==> src/rtl/uart_pkg.sv <==
// Shared register map, sequencer FSM states and frame timing helper
// for the UART register-port sequencer.
package uart_pkg;

  typedef enum logic [3:0] {
    UART_REG_STATUS = 4'h0,
    UART_REG_RXDATA = 4'h1,
    UART_REG_TXCTRL = 4'h2,
    UART_REG_TXDATA = 4'h3
  } uart_reg_e;

  typedef enum logic [2:0] {
    SEQ_IDLE,
    SEQ_TX_WR,
    SEQ_ST_REQ,
    SEQ_ST_WAIT,
    SEQ_RD_REQ,
    SEQ_RD_WAIT
  } uart_seq_state_e;

  // Clock cycles one transmitted frame occupies on the line, plus idle guard.
  function automatic int unsigned frame_cycles(
    input int unsigned clock_freq_hz,
    input int unsigned baud_rate,
    input int unsigned data_bits,
    input int unsigned parity_bit,
    input int unsigned stop_bits,
    input int unsigned guard_cycles
  );
    int unsigned bits;
    bits = 32'd1 + data_bits + ((parity_bit != 0) ? 32'd1 : 32'd0) + stop_bits;
    return (clock_freq_hz / baud_rate) * bits + guard_cycles;
  endfunction

endpackage

==> src/rtl/uart_seq_fifo.sv <==
// Synchronous transmit FIFO. ready_o is a registered "not full" so the
// client handshake never sees a combinational path through the pop logic.
module uart_seq_fifo #(
  parameter int unsigned Depth = 16,
  parameter int unsigned Width = 8,
  localparam int unsigned AddrW = $clog2(Depth),
  localparam int unsigned CntW  = $clog2(Depth) + 1
) (
  input  logic             clk,
  input  logic             rst_n,
  input  logic             push_i,
  input  logic [Width-1:0] data_i,
  input  logic             pop_i,
  output logic [Width-1:0] data_o,
  output logic [CntW-1:0]  count_o,
  output logic             empty_o,
  output logic             ready_o
);

  logic [Width-1:0] mem_q [Depth];
  logic [AddrW-1:0] wr_ptr_q, rd_ptr_q;
  logic [CntW-1:0]  count_q, count_d;
  logic             ready_q;
  logic             push_en, pop_en;

  // A push is taken only against the registered ready, so a pop at full
  // frees a slot that becomes visible one cycle later.
  assign push_en = push_i & ready_q;
  assign pop_en  = pop_i & (count_q != '0);

  // NOTE: every variable written in always_comb gets a default first; a path
  // that leaves it unassigned would infer a latch.
  always_comb begin
    count_d = count_q;
    unique case ({push_en, pop_en})
      2'b10:   count_d = count_q + CntW'(1);
      2'b01:   count_d = count_q - CntW'(1);
      default: count_d = count_q;
    endcase
  end

  // NOTE: storage has no reset; the pointers and count reset instead, so
  // stale entries are unreachable and the array can map onto plain RAM.
  always_ff @(posedge clk) begin
    if (push_en) mem_q[wr_ptr_q] <= data_i;
  end

  // NOTE: sequential state uses non-blocking assignment so every register
  // samples the pre-edge values regardless of process ordering.
  always_ff @(posedge clk or negedge rst_n) begin
    if (!rst_n) begin
      wr_ptr_q <= '0;
      rd_ptr_q <= '0;
      count_q  <= '0;
      ready_q  <= 1'b0;
    end else begin
      if (push_en) wr_ptr_q <= wr_ptr_q + AddrW'(1);
      if (pop_en)  rd_ptr_q <= rd_ptr_q + AddrW'(1);
      count_q <= count_d;
      ready_q <= (count_d != CntW'(Depth));
    end
  end

  assign data_o  = mem_q[rd_ptr_q];
  assign count_o = count_q;
  assign empty_o = (count_q == '0);
  assign ready_o = ready_q;

endmodule

==> src/rtl/uart_sequencer.sv <==
// Drives the UART register port: paced transmit writes from a FIFO and
// receive-status polling that drains bytes into a valid/ready stream.
module uart_sequencer
  import uart_pkg::*;
#(
  parameter int unsigned ClockFreqHz  = 10000000,
  parameter int unsigned BaudRate     = 9600,
  parameter int unsigned DataBitsSize = 8,
  parameter int unsigned ParityBit    = 0,
  parameter int unsigned StopBitsSize = 1,
  parameter int unsigned GuardCycles  = 16,
  parameter int unsigned TxFifoDepth  = 16,
  parameter int unsigned PollInterval = 16,
  localparam int unsigned CntW = $clog2(TxFifoDepth) + 1
) (
  input  logic            clk,
  input  logic            rst_n,
  input  logic            tx_valid,
  input  logic [7:0]      tx_data,
  output logic            tx_ready,
  output logic            rx_valid,
  output logic [7:0]      rx_data,
  input  logic            rx_ready,
  output logic [CntW-1:0] tx_fifo_count,
  output logic            tx_busy,
  output logic [3:0]      u_addr,
  output logic [7:0]      u_wdata,
  output logic            u_addr_strobe,
  input  logic [7:0]      u_data
);

  localparam int unsigned FrameCycles = frame_cycles(ClockFreqHz, BaudRate, DataBitsSize,
                                                     ParityBit, StopBitsSize, GuardCycles);
  localparam int unsigned PacerW = $clog2(FrameCycles + 1);
  localparam int unsigned PollW  = $clog2(PollInterval + 1);
  localparam logic [PacerW-1:0] PacerLoad = PacerW'(FrameCycles - 1);
  localparam logic [PollW-1:0]  PollLoad  = PollW'(PollInterval - 1);

  uart_seq_state_e   state_q, state_d;
  logic [PacerW-1:0] pacer_q, pacer_d;
  logic [PollW-1:0]  poll_q, poll_d;
  logic              rx_valid_q, rx_valid_d;
  logic [7:0]        rx_data_q, rx_data_d;
  uart_reg_e         u_addr_q, u_addr_d;
  logic [7:0]        u_wdata_q, u_wdata_d;
  logic              u_strobe_q, u_strobe_d;
  logic              last_tx_q, last_tx_d;
  logic              fifo_pop, fifo_empty;
  logic [7:0]        fifo_head;
  logic              tx_due, poll_due;

  uart_seq_fifo #(
    .Depth (TxFifoDepth),
    .Width (8)
  ) u_fifo (
    .clk     (clk),
    .rst_n   (rst_n),
    .push_i  (tx_valid),
    .data_i  (tx_data),
    .pop_i   (fifo_pop),
    .data_o  (fifo_head),
    .count_o (tx_fifo_count),
    .empty_o (fifo_empty),
    .ready_o (tx_ready)
  );

  assign tx_due   = !fifo_empty && (pacer_q == '0);
  assign poll_due = (poll_q == '0) && !rx_valid_q;

  // Outputs to the UART are decided here and registered, so the strobe is
  // high exactly while the FSM sits in a request state.
  always_comb begin
    state_d    = state_q;
    pacer_d    = (pacer_q != '0) ? pacer_q - PacerW'(1) : pacer_q;
    poll_d     = (poll_q != '0) ? poll_q - PollW'(1) : poll_q;
    rx_valid_d = rx_valid_q & ~rx_ready;
    rx_data_d  = rx_data_q;
    u_addr_d   = u_addr_q;
    u_wdata_d  = u_wdata_q;
    u_strobe_d = 1'b0;
    last_tx_d  = last_tx_q;
    fifo_pop   = 1'b0;
    unique case (state_q)
      SEQ_IDLE: begin
        // When both are due, alternate so neither direction starves.
        if (tx_due && (!poll_due || !last_tx_q)) begin
          state_d    = SEQ_TX_WR;
          u_strobe_d = 1'b1;
          u_addr_d   = UART_REG_TXDATA;
          u_wdata_d  = fifo_head;
          fifo_pop   = 1'b1;
          pacer_d    = PacerLoad;
          last_tx_d  = 1'b1;
        end else if (poll_due) begin
          state_d    = SEQ_ST_REQ;
          u_strobe_d = 1'b1;
          u_addr_d   = UART_REG_STATUS;
          last_tx_d  = 1'b0;
        end
      end
      SEQ_TX_WR:  state_d = SEQ_IDLE;
      SEQ_ST_REQ: state_d = SEQ_ST_WAIT;
      SEQ_ST_WAIT: begin
        if (u_data[0]) begin
          state_d    = SEQ_RD_REQ;
          u_strobe_d = 1'b1;
          u_addr_d   = UART_REG_RXDATA;
        end else begin
          state_d = SEQ_IDLE;
          poll_d  = PollLoad;
        end
      end
      SEQ_RD_REQ: state_d = SEQ_RD_WAIT;
      SEQ_RD_WAIT: begin
        state_d    = SEQ_IDLE;
        rx_data_d  = u_data;
        rx_valid_d = 1'b1;
        poll_d     = PollLoad;
      end
      default: state_d = SEQ_IDLE;
    endcase
  end

  always_ff @(posedge clk or negedge rst_n) begin
    if (!rst_n) begin
      state_q    <= SEQ_IDLE;
      pacer_q    <= '0;
      poll_q     <= '0;
      rx_valid_q <= 1'b0;
      rx_data_q  <= '0;
      u_addr_q   <= UART_REG_STATUS;
      u_wdata_q  <= '0;
      u_strobe_q <= 1'b0;
      last_tx_q  <= 1'b0;
    end else begin
      state_q    <= state_d;
      pacer_q    <= pacer_d;
      poll_q     <= poll_d;
      rx_valid_q <= rx_valid_d;
      rx_data_q  <= rx_data_d;
      u_addr_q   <= u_addr_d;
      u_wdata_q  <= u_wdata_d;
      u_strobe_q <= u_strobe_d;
      last_tx_q  <= last_tx_d;
    end
  end

  assign rx_valid      = rx_valid_q;
  assign rx_data       = rx_data_q;
  assign u_addr        = u_addr_q;
  assign u_wdata       = u_wdata_q;
  assign u_addr_strobe = u_strobe_q;
  assign tx_busy       = (tx_fifo_count != '0) || (pacer_q != '0);

endmodule

==> config.mk <==
export PLATFORM = asap7
export DESIGN_NAME = uart_sequencer
export DESIGN_NICKNAME = d
export VERILOG_FILES = /design/src/rtl/uart_pkg.sv /design/src/rtl/uart_seq_fifo.sv /design/src/rtl/uart_sequencer.sv
export SDC_FILE = /design/constraint.sdc
export NUM_CORES = 1
export LEC_CHECK = 0
export BUFFER_PORTS_ARGS = -buffer_cell BUFx2_ASAP7_75t_R
export CAP_MARGIN = 20
export CELL_PAD_IN_SITES_DETAIL_PLACEMENT = 2
export CELL_PAD_IN_SITES_GLOBAL_PLACEMENT = 2
export CORE_UTILIZATION = 30
export CORNER = TC
export CTS_CLUSTER_SIZE = 30
export DETAILED_ROUTE_END_ITERATION = 10
export HOLD_SLACK_MARGIN = 3.0
export PLACE_DENSITY = 0.72
export SYNTH_ARGS = -nofsm -noshare
export SYNTH_HDL_FRONTEND = slang
export SYNTH_SLANG_ARGS = --single-unit
==> constraint.sdc <==
# times in ps, capacitances in fF
create_clock -name clk -period 400 [get_ports clk]
set_clock_uncertainty 10 [all_clocks]
set_input_delay 80 -clock clk [delete_from_list [all_inputs] [get_ports clk]]
set_output_delay 80 -clock clk [all_outputs]
set_load 0.5 [all_outputs]
==> Word level (Yosys, flattened, before mapping) <==
Memories as Yosys holds them, arrays and structs flattened. A register that Yosys moved wholly into a read port is not among the register bits.
Index checks and enable logic that the tools add are counted.
{ "op_classes": {"n_reduce_logical": 22, "bitwise_logic": 4, "n_eq_ne": 9, "muxes": 26, "add_sub_neg": 6} }
{ "op_table": {"columns": ["cell", "count"], "rows": [
  ["two-way mux 14 bit", 3],
  ["one-hot mux 5 bit (2 select lines)", 2],
  ["logical NOT 14 bit", 1],
  ["nonzero test 14 bit", 1],
  ["subtractor 14 x 1 -> 14 bit (second input constant)", 1],
  ["two-way mux 4 bit", 3],
  ["one-hot mux 3 bit (4 select lines)", 1],
  ["logical NOT 5 bit", 2],
  ["two-way mux 1 bit", 10],
  ["two-way mux 5 bit", 2],
  ["nonzero test 5 bit", 2],
  ["subtractor 5 x 1 -> 5 bit (second input constant)", 2],
  ["two-way mux 3 bit", 3],
  ["adder 4 x 1 -> 4 bit (second input constant)", 2],
  ["one-hot mux 4 bit (2 select lines)", 1],
  ["== test 3 x 2 -> 1 bit (second input constant)", 2],
  ["== test 3 bit (second input constant)", 2],
  ["adder 5 x 1 -> 5 bit (second input constant)", 1],
  ["logical NOT 1 bit", 5],
  ["!= test 5 bit (second input constant)", 1],
  ["AND reduction 2 bit", 2],
  ["nonzero test 2 bit", 2],
  ["bitwise AND 1 bit", 3],
  ["logical AND 1 bit", 3],
  ["other kinds (9)", 10]
]} }
{ "word_totals": {"input_bits": 20, "ramBits": 128, "memories": 1, "elab_cells": 80, "out_inout_bits": 29, "reg_bits": 51} }
{ "memory_table": {"columns": ["memory", "words", "width", "read_ports", "rd_clocked_by_memory_dff", "wr", "line", "source"], "rows": [
  ["u_fifo.mem_q", 16, 8, 1, 1, 1, "uart_seq_fifo.sv:20", "logic [Width-1:0] mem_q [Depth];"]
]} }

==> Logic depth before layout (Yosys ltp) <==
Gate-level depths: netlist (run 1).
{ "depth": {"ltp_word": 11, "mapped_depth": 11, "ltp_nobuf": 10} }

==> By module <==
A second synthesis (run 1) with hierarchy kept.
{ "unflattened": {"cells_unflattened": 984, "area_unflattened_um2": 129.747} }
{ "modules_own_cells": {"columns": ["mod", "area_per_inst_um2", "cells_each", "seq_area_each_um2", "n_inst"], "rows": [
  ["uart_seq_fifo", 99.669, 785, 42.632, 1],
  ["uart_sequencer", 30.079, 199, 16.300, 1]
]} }

==> Worst setup path before layout (run 1) <==
No wires, ideal clock.
{ "synth_path": {"path_kind": "reg2reg", "startpoint": "reg pacer_q[1]", "endpoint": "reg u_fifo.ready_q (netlist: u_fifo.ready_o)", "n_path_buf": 1, "path_slack_ps": 14.5, "path_stages_with_launch": 11, "arrival_ps": 367.0, "t_required_ps": 381.5, "synth_period_minus_slack_ps": 385.5, "setup_ps": 8.5, "path_cell_list": "DFFASRHQNx1 -> AND4x1 -> BUFx6f -> NAND2x2 -> OR5x1 -> INVx1 -> FAx1 -> OR4x1 -> OA22x2 -> XNOR2x2 -> OR4x1"} }
{ "synth_via": {"elab_chain_cells": 9, "elab_cells_between_ends": 10, "cone_classes": "eq/ne: 3; mux: 3; bitwise: 1; reduce/logical: 3"} }
{ "synth_lines": {"columns": ["element", "line", "source"], "rows": [
  ["start: declaration", "uart_sequencer.sv:40", "logic [PacerW-1:0] pacer_q, pacer_d;"],
  ["start signal: assignment", "uart_sequencer.sv:137", "pacer_q <= pacer_d;"],
  ["logical NOT 14 bit (*)", "uart_sequencer.sv:67", "assign tx_due = !fifo_empty && (pacer_q == '0);"],
  ["logical AND 1 bit (*)", "uart_sequencer.sv:67", null],
  ["logical AND 1 bit (*)", "uart_sequencer.sv:86", "if (tx_due && (!poll_due || !last_tx_q)) begin"],
  ["two-way mux 1 bit (*)", "uart_sequencer.sv:86", null],
  ["two-way mux 1 bit (*)", "uart_sequencer.sv:83", "unique case (state_q)"],
  ["bitwise AND 1 bit (*)", "uart_seq_fifo.sv:29", "assign pop_en = pop_i & (count_q != '0);"],
  ["== test 2 x 1 -> 1 bit or == test 2 bit (tied branches)", "uart_seq_fifo.sv:35", "unique case ({push_en, pop_en})"],
  ["one-hot mux 5 bit (2 select lines) (*)", "uart_seq_fifo.sv:35", null],
  ["!= test 5 bit (*)", "uart_seq_fifo.sv:60", "ready_q <= (count_d != CntW'(Depth));"],
  ["end signal: assignment", "uart_seq_fifo.sv:60", null],
  ["end: declaration", "uart_seq_fifo.sv:23", "logic ready_q;"]
]} }
Mark *: on every way between the ends. The rest lies on a longest branch, timed or not.
A chain may end at the register's enable or synchronous reset.

==> Worst setup path after layout (run 1) <==
{ "layout_path": {"startpoint": "reg pacer_q[2]", "endpoint": "reg u_fifo.ready_q (netlist: u_fifo.ready_o)"} }
Same word-level chain as after synthesis.

==> results of run 1 <==
[worst max-delay path, stage by stage, from the launching register on]
cell         delay [ps]
DFFASRHQNx1          65
AND4x1               45
NAND2x2              18
OR5x1                51
INVx1                19
FAx1                 30
OR4x1                42
OA22x2               26
XNOR2x2              27
OR4x1                37
[flip-flops by register name, summed over array words and instances (netlist names), 4 cells and up]
register	flops
rx_data	8
poll_q	5
u_fifo.mem_q	128
u_wdata	8
u_fifo.wr_ptr_q	4
pacer_q	14
u_fifo.rd_ptr_q	4
u_fifo.count_o	5
[where the power goes]
| group | total (W) | leakage [nW] | switching, W | internal [W] |
|---|---|---|---|---|
| sequential | 0.00109 | 38.9 | 0.000165 | 0.000927 |
| clock | 0.000467 | 7.84 | 0.000228 | 0.000239 |
| combinational | 0.000818 | 72.6 | 0.000352 | 0.000466 |
| total | 0.00238 | 119 | 0.000745 | 0.00163 |
[what timing repair did]
| item | in CTS | in global routing |
|---|---|---|
| endpoints found under the hold margin | 27 | 0 |
| gates resized for setup | 0 | 1 |
| hold buffers | 3 | 0 |
| setup buffers | 0 | 3 |
| setup endpoints to repair | 0 | 1 |
[synthesized netlist by cell type (all sizes together) (5+ instances only)]
master	number	area, µm²
OA21	79	8.06
INV	118	5.18
NAND3	5	0.802
OR5	7	0.816
BUF	67	5.10
NAND2	139	12.2
OAI21	7	0.816
OR4	5	0.510
NOR2	65	5.69
AO21	88	7.70
OR3	50	4.37
AND2	27	2.42
DFFASRHQN	57	21.6
XNOR2	13	2.11
OA211	68	7.93
AND3	34	2.97
DFFHQN	128	37.3
[kinds of logic (layout without fill, tap and decap cells)]
logic type / count (synthesis) / count (layout) / synth area share
AOI/OAI and AO/OA: 249 / 249 / 0.199
xor gates and xnor gates: 17 / 17 / 0.0213
adders and majority gates: 1 / 1 / 0.00158
buffers and inverters: 185 / 244 / 0.0796
DFF: 185 / 185 / 0.456
other: 2 / 59 / 0.000678
and+or+nand+nor: 344 / 344 / 0.242
[per-layer routing]
metal  wire (µm)  share of wire  GRT usage  vias up
M6             0              0          0        0
M4           140          0.048     0.0169       57
M1             -              -          -     3377
M7             0              0          0        -
M5            51          0.018     0.0161        0
M3          1440           0.49      0.142      245
M2          1280           0.44      0.167     4904
[cell type report]
type	instances	area (µm²)
Clock buffer	22	4.30
Sequential cell	185	58.9
Fill cell	2327	279
Tap cell	152	4.43
Multi-Input combinational cell	611	59.8
Timing Repair Buffer	94	7.74
Clock inverter	10	2.36
Inverter	118	5.18
Tie cell	59	2.58
[worst paths after layout]
path | to | slack, ps | depth (start not counted)
hold / removal | state_q[2] | 11 | 2
setup reg to reg | u_fifo.ready_o | 16 | 9
hold reg to reg | u_addr[1] | 48 | 1
max in group asynchronous | pacer_q[6] | 275 | 3
setup / recovery | u_fifo.ready_o | 16 | 9
min in group asynchronous | rx_data[5] | 12 | 2
[per-stage QoR]
step | cells | setup slack [ps] | area, µm² | hold slack (ps)
2_1_floorplan | 1040 | 14.5 | 132 | 45.1
3_3_place_gp | 1213 | 15.6 | 138 | 47.3
3_5_place_dp | 1213 | 11.8 | 138 | 48.5
4_1_cts | 1248 | 4.61 | 145 | 4.52
5_1_grt | 1251 | 2.78 | 145 | 4.03
6_report | 1251 | 15.7 | 145 | 11.1
==> run_summary.xml, run 1 <==
<?xml version="1.0" encoding="UTF-8"?>
<metrics>
  <group name="status">
    <metric name="outcome" unit="">complete, no violations</metric>
  </group>
  <group name="route">
    <metric name="drc_violation_total_after_the_first_tritonroute_iteration" unit="">169</metric>
    <metric name="first_pass_detailed_route_iteration_total" unit="">4</metric>
    <metric name="wl_per_cell" unit="µm">2.32</metric>
    <metric name="drc_errors" unit="">0</metric>
    <metric name="via_per_inst" unit="">6.86</metric>
    <metric name="antenna_left" unit="">0</metric>
    <metric name="num_vias" unit="">8583</metric>
    <metric name="routed_wirelength" unit="mm">2.90</metric>
  </group>
  <group name="power_and_ir_drop">
    <metric name="leakage" unit="nW">119</metric>
    <metric name="power_per_cell_area" unit="nW/µm²">16400</metric>
    <metric name="ir_worst_vdd" unit="V">0.00464</metric>
    <metric name="fin_total_pwr" unit="W">0.00238</metric>
  </group>
  <group name="timing">
    <metric name="timing.setup.tns" unit="ps">0</metric>
    <metric name="finalSetupViolations" unit="">0</metric>
    <metric name="setup_repair_after_global_routing_missed_its_margin" unit="">no</metric>
    <metric name="final.min_clock_period" unit="ps">384</metric>
    <metric name="slew-limit-headroom" unit="">0.525</metric>
    <metric name="fin_crit_sh" unit="">0.961</metric>
    <metric name="slew_violations" unit="">0</metric>
    <metric name="achievable-frequency" unit="MHz">2600</metric>
    <metric name="tightest_slew" unit="ps">152</metric>
    <metric name="final-hold-violation-count" unit="">0</metric>
  </group>
  <group name="final_layout">
    <metric name="drive_above_1_share" unit="">0.297</metric>
    <metric name="layout_commonest_cell" unit="">NAND2x1</metric>
    <metric name="most-common-layout-cells" unit="">NAND2x1 (138), DFFHQNx1 (128), INVx1 (117), AO21x1 (88), OA21x2 (79)</metric>
    <metric name="postLayoutCoreUtil" unit="">0.342</metric>
    <metric name="nets" unit="">1107</metric>
    <metric name="areaGrowthSynthToFinish" unit="%">12.6</metric>
    <metric name="num_antenna_cells" unit="">0</metric>
  </group>
  <group name="placed_design">
    <metric name="globalplace.congestion" unit="">0.522</metric>
    <metric name="hpwl" unit="mm">2.01</metric>
    <metric name="port_buffers" unit="">46</metric>
  </group>
  <group name="yosys">
    <metric name="netlist_area" unit="µm²">129</metric>
    <metric name="seq_area_frac_synth" unit="">0.456</metric>
    <metric name="synth_seq_cells" unit="">185</metric>
    <metric name="yosys_warnings" unit="">1</metric>
    <metric name="syn-mean-instance-area" unit="µm²">0.131</metric>
    <metric name="synth_cell_types" unit="">37</metric>
    <metric name="ys_dominant_reg_cell" unit="">DFFHQNx1</metric>
    <metric name="fraction_of_registers_with_async_set_or_reset_after_synthesis" unit="">0.308</metric>
    <metric name="synthCells" unit="">983</metric>
  </group>
  <group name="critical_path">
    <metric name="crit_path_start_kind" unit="">flop</metric>
    <metric name="worstSetupPathType" unit="">flop to flop</metric>
    <metric name="r2r-start" unit="">pacer_q[2]</metric>
    <metric name="cp_data_required_time" unit="ps">469</metric>
    <metric name="worst-endpoint-arrival" unit="ps">453</metric>
    <metric name="critical_path.startpoint" unit="">pacer_q[2]</metric>
    <metric name="timing.critical_path.fanout_max" unit="">6</metric>
    <metric name="cp-end-kind" unit="">flop</metric>
  </group>
  <group name="floorplanning">
    <metric name="floorplan.die_area" unit="µm²">517</metric>
    <metric name="initial_cell_density_of_the_core" unit="">0.304</metric>
    <metric name="die-height" unit="µm">22.7</metric>
    <metric name="core_area" unit="µm²">424</metric>
    <metric name="rows" unit="">76</metric>
    <metric name="die-width" unit="µm">22.7</metric>
    <metric name="num_io_pins" unit="">49</metric>
  </group>
  <group name="global_route">
    <metric name="globalRoute.totalOverflow" unit="">0</metric>
    <metric name="grt_use_total" unit="">0.0703</metric>
    <metric name="grt_first_pass_wirelength" unit="mm">4.49</metric>
    <metric name="grt_start_max_net_pins" unit="">35</metric>
    <metric name="via_count_of_the_first_global_routing_pass" unit="">8260</metric>
  </group>
  <group name="run">
    <metric name="max_cap_viol_count" unit="">0</metric>
  </group>
  <group name="clock_network">
    <metric name="tritoncts_clock_tree" unit="">built</metric>
    <metric name="cts-buffers-inserted" unit="">17</metric>
    <metric name="clock_root_buffer" unit="">BUFx4</metric>
    <metric name="clock_tree.buffer_depth" unit="">2</metric>
    <metric name="cts.sinks" unit="">185</metric>
    <metric name="htree_num_levels" unit="">4</metric>
    <metric name="insertion_delay" unit="ps">93</metric>
    <metric name="reg_clk_slew_reported_paths" unit="ps">21</metric>
  </group>
  <group name="min_path">
    <metric name="worst_hold_path_type" unit="">input pin to flop</metric>
    <metric name="hp-start" unit="">u_data[0]</metric>
  </group>
</metrics>
No activity file was read; power rests on OpenSTA's default activity.
==> run 2, diff against run 1 <==
--- a/config.mk
+++ b/config.mk
@@ -15,6 +15,7 @@
 export DETAILED_ROUTE_END_ITERATION = 10
 export HOLD_SLACK_MARGIN = 3.0
 export PLACE_DENSITY = 0.72
+export SETUP_SLACK_MARGIN = 40.0
 export SYNTH_ARGS = -nofsm -noshare
 export SYNTH_HDL_FRONTEND = slang
 export SYNTH_SLANG_ARGS = --single-unit
==> run_summary.xml, run 2 (synthesis results as in run 1) <==
<?xml version="1.0" encoding="UTF-8"?>
<metrics>
  <group name="placed_design">
    <metric name="hpwl" unit="mm">1.94</metric>
    <metric name="port_buffers" unit="">46</metric>
    <metric name="globalplace.congestion" unit="">0.539</metric>
  </group>
  <group name="timing">
    <metric name="slew-limit-headroom" unit="">0.181</metric>
    <metric name="setup_repair_after_global_routing_missed_its_margin" unit="">yes</metric>
    <metric name="slew_violations" unit="">0</metric>
    <metric name="tightest_slew" unit="ps">262</metric>
    <metric name="finalSetupViolations" unit="">0</metric>
    <metric name="achievable-frequency" unit="MHz">2720</metric>
    <metric name="timing.setup.tns" unit="ps">0</metric>
    <metric name="final.min_clock_period" unit="ps">368</metric>
    <metric name="fin_crit_sh" unit="">0.920</metric>
    <metric name="final-hold-violation-count" unit="">0</metric>
  </group>
  <group name="route">
    <metric name="routed_wirelength" unit="mm">2.92</metric>
    <metric name="num_vias" unit="">8775</metric>
    <metric name="drc_violation_total_after_the_first_tritonroute_iteration" unit="">156</metric>
    <metric name="via_per_inst" unit="">6.95</metric>
    <metric name="drc_errors" unit="">0</metric>
    <metric name="antenna_left" unit="">0</metric>
    <metric name="wl_per_cell" unit="µm">2.31</metric>
    <metric name="first_pass_detailed_route_iteration_total" unit="">6</metric>
  </group>
  <group name="final_layout">
    <metric name="biggestRegsByFlops" unit="">u_fifo.mem_q (128), pacer_q (14)</metric>
    <metric name="top_register" unit="">u_fifo.mem_q</metric>
    <metric name="nets" unit="">1119</metric>
    <metric name="areaGrowthSynthToFinish" unit="%">12.1</metric>
    <metric name="most-common-layout-cells" unit="">NAND2x1 (138), DFFHQNx1 (128), INVx1 (116), AO21x1 (88), OA21x2 (79)</metric>
    <metric name="number_of_flip_flops_under_the_largest_register_name" unit="">128</metric>
    <metric name="layout_commonest_cell" unit="">NAND2x1</metric>
    <metric name="drive_above_1_share" unit="">0.306</metric>
    <metric name="num_antenna_cells" unit="">0</metric>
  </group>
  <group name="min_path">
    <metric name="worst_hold_path_type" unit="">input pin to flop</metric>
  </group>
  <group name="critical_path">
    <metric name="timing.critical_path.fanout_max" unit="">3</metric>
    <metric name="cp_data_required_time" unit="ps">470</metric>
    <metric name="cp-end-kind" unit="">flop</metric>
    <metric name="worstSetupPathType" unit="">flop to flop</metric>
    <metric name="worst-endpoint-arrival" unit="ps">438</metric>
    <metric name="crit_path_start_kind" unit="">flop</metric>
  </group>
  <group name="floorplanning">
    <metric name="die-height" unit="µm">22.7</metric>
    <metric name="die-width" unit="µm">22.7</metric>
    <metric name="initial_cell_density_of_the_core" unit="">0.304</metric>
    <metric name="core_area" unit="µm²">424</metric>
    <metric name="floorplan.die_area" unit="µm²">517</metric>
    <metric name="rows" unit="">76</metric>
    <metric name="num_io_pins" unit="">49</metric>
  </group>
  <group name="clock_network">
    <metric name="clock_tree.buffer_depth" unit="">2</metric>
    <metric name="tritoncts_clock_tree" unit="">built</metric>
    <metric name="insertion_delay" unit="ps">89</metric>
    <metric name="clock_root_buffer" unit="">BUFx4</metric>
    <metric name="cts.sinks" unit="">185</metric>
    <metric name="cts-buffers-inserted" unit="">17</metric>
    <metric name="htree_num_levels" unit="">4</metric>
    <metric name="reg_clk_slew_reported_paths" unit="ps">17</metric>
  </group>
  <group name="global_route">
    <metric name="via_count_of_the_first_global_routing_pass" unit="">8531</metric>
    <metric name="grt_first_pass_wirelength" unit="mm">4.52</metric>
    <metric name="grt_start_max_net_pins" unit="">58</metric>
    <metric name="globalRoute.totalOverflow" unit="">0</metric>
    <metric name="grt_use_total" unit="">0.0706</metric>
  </group>
  <group name="power_and_ir_drop">
    <metric name="fin_total_pwr" unit="W">0.00234</metric>
    <metric name="ir_worst_vdd" unit="V">0.00401</metric>
    <metric name="leakage" unit="nW">121</metric>
    <metric name="power_per_cell_area" unit="nW/µm²">16200</metric>
  </group>
  <group name="run">
    <metric name="max_cap_viol_count" unit="">0</metric>
  </group>
  <group name="status">
    <metric name="outcome" unit="">complete, no violations</metric>
  </group>
</metrics>
==> run 2: cell count changes in the layout (fill, tap and decap cells not counted) <==
cell,change
CKINVDCx6p67,-2
CKINVDCx8,-1
BUFx2,+3
AND3x2,+1
AND5x2,+1
BUFx10,-3
CKINVDCx5p33,-3
INVx2,+1
INVx3,+1
BUFx3,+13
AND3x1,-1
INVx1,-1
BUFx4f,+3
AND5x1,-1
==> run 2: final cells by class <==
cell class                      instances  area, µm²
Tie cell                               59       2.58
Fill cell                            2404        280
Clock buffer                           26       4.33
Timing Repair Buffer                  106       8.81
Inverter                              118       5.19
Sequential cell                       185       58.9
Clock inverter                          5      0.452
Multi-Input combinational cell        611       60.0
Tap cell                              152       4.43
==> run 2: worst paths after layout <==
kind                            slack, ps  depth (start not counted)        endpoint      start
worst max-delay path                   32                          9  u_fifo.ready_o  poll_q[4]
worst min-delay path                   10                          2      state_q[2]  u_data[0]
worst max register to register         32                          9  u_fifo.ready_o  poll_q[4]
worst min register to register         48                          1       u_addr[1]  u_addr[1]
max in group asynchronous             287                          1     pacer_q[10]      rst_n
min in group asynchronous              31                          1      rx_data[6]      rst_n
==> run 2: metrics by stage <==
step | area (µm²) | hold slack, ps | utilization | instances | setup slack (ps)
CTS | 145 | 5.40 | 0.341 | 1260 | 30.1
global route | 145 | 3.51 | 0.341 | 1262 | 23.2
detailed placement | 138 | 48.3 | 0.325 | 1212 | 10.7
finish | 145 | 10.0 | 0.341 | 1262 | 32.0
global placement | 138 | 47.6 | 0.325 | 1212 | 16.7
floorplan | 132 | 45.1 | - | 1040 | 14.5
==> run 2: per-layer routing <==
| metal | vias to the layer above | GRT usage | routed length [µm] |
|---|---|---|---|
| M7 | - | 0 | 0 |
| M6 | 0 | 0 | 0 |
| M5 | 0 | 0.0167 | 56 |
| M4 | 61 | 0.0151 | 126 |
| M3 | 252 | 0.144 | 1440 |
| M2 | 5062 | 0.167 | 1300 |
| M1 | 3400 | - | - |
==> run 2: worst max-delay path: stages (launching register included) <==
cell         delay (ps)
DFFASRHQNx1          64
AND5x2               39
AO31x2               23
OR5x1                50
INVx1                17
FAx1                 29
OR4x1                41
OA22x2               26
XNOR2x2              27
OR4x1                33
==> run 2: what timing repair did <==
action | 4_1_cts | 5_1_grt
pin swaps | 5 | 6
cloned | 0 | 0
hold endpoints to repair | 1 | 0
setup buffers | 15 | 2
gates resized for setup | 4 | 0
hold buffers | 2 | 0
setup endpoints to repair | 3 | 3
==> run 2: where the power goes <==
group,switching (W),internal [W]
Sequential,0.000167,0.000929
Combinational,0.000349,0.000476
Clock,0.000202,0.000220
==> run 3, diff against run 2 <==
--- a/config.mk
+++ b/config.mk
@@ -14,7 +14,7 @@
 export CTS_CLUSTER_SIZE = 30
 export DETAILED_ROUTE_END_ITERATION = 10
 export HOLD_SLACK_MARGIN = 3.0
-export PLACE_DENSITY = 0.72
+export PLACE_DENSITY = 0.7
 export SETUP_SLACK_MARGIN = 40.0
 export SYNTH_ARGS = -nofsm -noshare
 export SYNTH_HDL_FRONTEND = slang
==> constraint.sdc (replaced) <==
# times in ps, capacitances in fF
create_clock -name clk -period 420 [get_ports clk]
set_clock_uncertainty 10 [all_clocks]
set_input_delay 84 -clock clk [delete_from_list [all_inputs] [get_ports clk]]
set_output_delay 84 -clock clk [all_outputs]
set_load 0.5 [all_outputs]
==> run_summary.xml, run 3 (synthesis results as in run 1) <==
<?xml version="1.0" encoding="UTF-8"?>
<metrics>
  <group name="timing">
    <metric name="finalSetupViolations" unit="">0</metric>
    <metric name="slew_violations" unit="">0</metric>
    <metric name="setup_repair_after_global_routing_missed_its_margin" unit="">yes</metric>
    <metric name="fin_crit_sh" unit="">0.888</metric>
    <metric name="slew-limit-headroom" unit="">0.505</metric>
    <metric name="final-hold-violation-count" unit="">0</metric>
    <metric name="final.min_clock_period" unit="ps">373</metric>
    <metric name="achievable-frequency" unit="MHz">2680</metric>
    <metric name="tightest_slew" unit="ps">158</metric>
    <metric name="timing.setup.tns" unit="ps">0</metric>
  </group>
  <group name="floorplanning">
    <metric name="die-height" unit="µm">22.7</metric>
    <metric name="floorplan.die_area" unit="µm²">517</metric>
    <metric name="num_io_pins" unit="">49</metric>
    <metric name="core_area" unit="µm²">424</metric>
    <metric name="die-width" unit="µm">22.7</metric>
    <metric name="rows" unit="">76</metric>
    <metric name="initial_cell_density_of_the_core" unit="">0.304</metric>
  </group>
  <group name="placed_design">
    <metric name="hpwl" unit="mm">1.94</metric>
    <metric name="globalplace.congestion" unit="">0.534</metric>
    <metric name="placedCellCount" unit="">1197</metric>
    <metric name="port_buffers" unit="">46</metric>
  </group>
  <group name="route">
    <metric name="routed_wirelength" unit="mm">2.91</metric>
    <metric name="via_per_inst" unit="">6.94</metric>
    <metric name="wl_m2" unit="mm">1.38</metric>
    <metric name="antenna_left" unit="">0</metric>
    <metric name="num_vias" unit="">8669</metric>
    <metric name="wl_per_cell" unit="µm">2.32</metric>
    <metric name="drc_errors" unit="">0</metric>
    <metric name="m4WireLength" unit="µm">131</metric>
    <metric name="m3RoutedLength" unit="mm">1.34</metric>
    <metric name="first_pass_detailed_route_iteration_total" unit="">3</metric>
    <metric name="drc_violation_total_after_the_first_tritonroute_iteration" unit="">132</metric>
  </group>
  <group name="min_path">
    <metric name="worst_hold_path_type" unit="">input pin to flop</metric>
    <metric name="hp-start" unit="">u_data[0]</metric>
  </group>
  <group name="clock_network">
    <metric name="htree_num_levels" unit="">4</metric>
    <metric name="clock_root_buffer" unit="">BUFx4</metric>
    <metric name="tritoncts_clock_tree" unit="">built</metric>
    <metric name="reg_clk_slew_reported_paths" unit="ps">19</metric>
    <metric name="cts-buffers-inserted" unit="">17</metric>
    <metric name="cts.sinks" unit="">185</metric>
    <metric name="insertion_delay" unit="ps">90</metric>
    <metric name="clock_tree.buffer_depth" unit="">2</metric>
  </group>
  <group name="final_layout">
    <metric name="fill_cell_count" unit="">2336</metric>
    <metric name="biggestRegsByFlops" unit="">u_fifo.mem_q (128), pacer_q (14)</metric>
    <metric name="num_antenna_cells" unit="">0</metric>
    <metric name="most-common-layout-cells" unit="">NAND2x1 (138), DFFHQNx1 (128), INVx1 (116), AO21x1 (88), OA21x2 (79)</metric>
    <metric name="nets" unit="">1106</metric>
    <metric name="top_register" unit="">u_fifo.mem_q</metric>
    <metric name="areaGrowthSynthToFinish" unit="%">11.6</metric>
    <metric name="drive_above_1_share" unit="">0.298</metric>
    <metric name="layout_commonest_cell" unit="">NAND2x1</metric>
    <metric name="number_of_flip_flops_under_the_largest_register_name" unit="">128</metric>
    <metric name="stdcell_count" unit="">1250</metric>
  </group>
  <group name="critical_path">
    <metric name="worstSetupPathType" unit="">flop to flop</metric>
    <metric name="timing.critical_path.fanout_max" unit="">3</metric>
    <metric name="cp_data_required_time" unit="ps">490</metric>
    <metric name="cp_num_buf_inv" unit="">1</metric>
    <metric name="cp_delay_by_family_top" unit="">simple AND/OR/NAND/NOR gates</metric>
    <metric name="cp-end-kind" unit="">flop</metric>
    <metric name="timing.critical_path.mode_cell" unit="">OR4x1</metric>
    <metric name="cpMaxStageDelayCell" unit="">DFFASRHQNx1</metric>
    <metric name="critical_path.startpoint" unit="">poll_q[4]</metric>
    <metric name="r2r-start" unit="">poll_q[4]</metric>
    <metric name="worstPathCellList" unit="">AND5x2 &gt; AO31x2 &gt; OR5x1 &gt; INVx1 &gt; FAx1 &gt; OR4x1 &gt; OA22x2 &gt; XNOR2x2 &gt; OR4x1</metric>
    <metric name="critical_path.max_stage_delay" unit="ps">65</metric>
    <metric name="crit_path_start_kind" unit="">flop</metric>
    <metric name="worst-endpoint-arrival" unit="ps">443</metric>
  </group>
  <group name="global_route">
    <metric name="via_count_of_the_first_global_routing_pass" unit="">8180</metric>
    <metric name="m2_usage" unit="">0.177</metric>
    <metric name="global_route.usage.m4" unit="">0.0136</metric>
    <metric name="globalRoutem3Util" unit="">0.132</metric>
    <metric name="global_route.peak_usage_layer" unit="">M2</metric>
    <metric name="globalRoute.totalOverflow" unit="">0</metric>
    <metric name="grt_first_pass_wirelength" unit="mm">4.44</metric>
    <metric name="grt_start_max_net_pins" unit="">40</metric>
    <metric name="grt_use_total" unit="">0.0692</metric>
  </group>
  <group name="power_and_ir_drop">
    <metric name="ir_worst_vdd" unit="V">0.00415</metric>
    <metric name="power.share.switching" unit="">0.309</metric>
    <metric name="leakage" unit="nW">119</metric>
    <metric name="p_switching" unit="W">0.000691</metric>
    <metric name="combPwrFrac" unit="">0.347</metric>
    <metric name="clockPowerShare" unit="">0.186</metric>
    <metric name="power_frac_seq" unit="">0.468</metric>
    <metric name="power_per_cell_area" unit="nW/µm²">15500</metric>
    <metric name="power_report.internal_total" unit="W">0.00154</metric>
  </group>
  <group name="status">
    <metric name="outcome" unit="">complete, no violations</metric>
  </group>
  <group name="run">
    <metric name="max_cap_viol_count" unit="">0</metric>
  </group>
</metrics>
run 3: power groups by stage:
stage	clock network [W]	registers, W	logic (W)
2_1_floorplan	0	0.00105	0.000656
3_3_place_gp	0	0.00106	0.000746
3_5_place_dp	0	0.00107	0.000755
4_1_cts	0.000423	0.00105	0.000775
5_1_grt	0.000437	0.00106	0.000818
6_report	0.000415	0.00104	0.000774
run 3: worst paths after layout:
| kind | cells past startpoint | slack [ps] | endpoint |
|---|---|---|---|
| hold / removal | 2 | 12 | state_q[2] |
| min in group asynchronous | 2 | 15 | u_addr[1] |
| max in group asynchronous | 3 | 274 | u_wdata[3] |
| setup reg to reg | 9 | 47 | u_fifo.ready_o |
| hold reg to reg | 1 | 47 | u_addr[1] |
| setup / recovery | 9 | 47 | u_fifo.ready_o |
run 3: per-layer routing:
| metal | share of wire | vias to the layer above |
|---|---|---|
| M7 | 0 | - |
| M6 | 0 | 0 |
| M5 | 0.018 | 2 |
| M4 | 0.045 | 55 |
| M3 | 0.46 | 257 |
| M2 | 0.47 | 4980 |
| M1 | - | 3375 |
run 3: layout make-up:
type                    instances  area (µm²)  area share
inverters                     118        5.19      0.0360
clock inverters                 8       0.962     0.00668
repair buffers                 93        7.67      0.0532
tie cells                      59        2.58      0.0179
flip-flops and latches        185        58.9       0.409
clock buffers                  24        4.27      0.0297
multi-input cells             611        60.0       0.417
well taps                     152        4.43      0.0308
run 3: worst reg2reg max path, stage by stage (launching register included):
cell and delay (ps):
DFFASRHQNx1 65, AND5x2 40, AO31x2 23, OR5x1 50, INVx1 17, FAx1 29
OR4x1 42, OA22x2 26, XNOR2x2 28, OR4x1 34
run 3: stage by stage:
stage	setup WS (ps)	hold slack, ps	cell area, µm²	utilization	total power [W]
2_1_floorplan	34.5	45.1	132	-	0.00171
3_5_place_dp	26.9	48.3	137	0.322	0.00182
6_report	46.9	12.3	144	0.339	0.00223
5_1_grt	37.1	5.42	144	0.339	0.00231
3_3_place_gp	31.7	46.9	137	0.322	0.00181
4_1_cts	40.9	7.64	143	0.338	0.00224
run 3: what timing repair did:
item | 4_1_cts | 5_1_grt
hold endpoints to repair | 23 | 0
setup buffers | 12 | 7
pin swaps | 5 | 5
endpoints found under the setup margin | 3 | 2
gates resized for setup | 2 | 1
hold buffers | 2 | 0
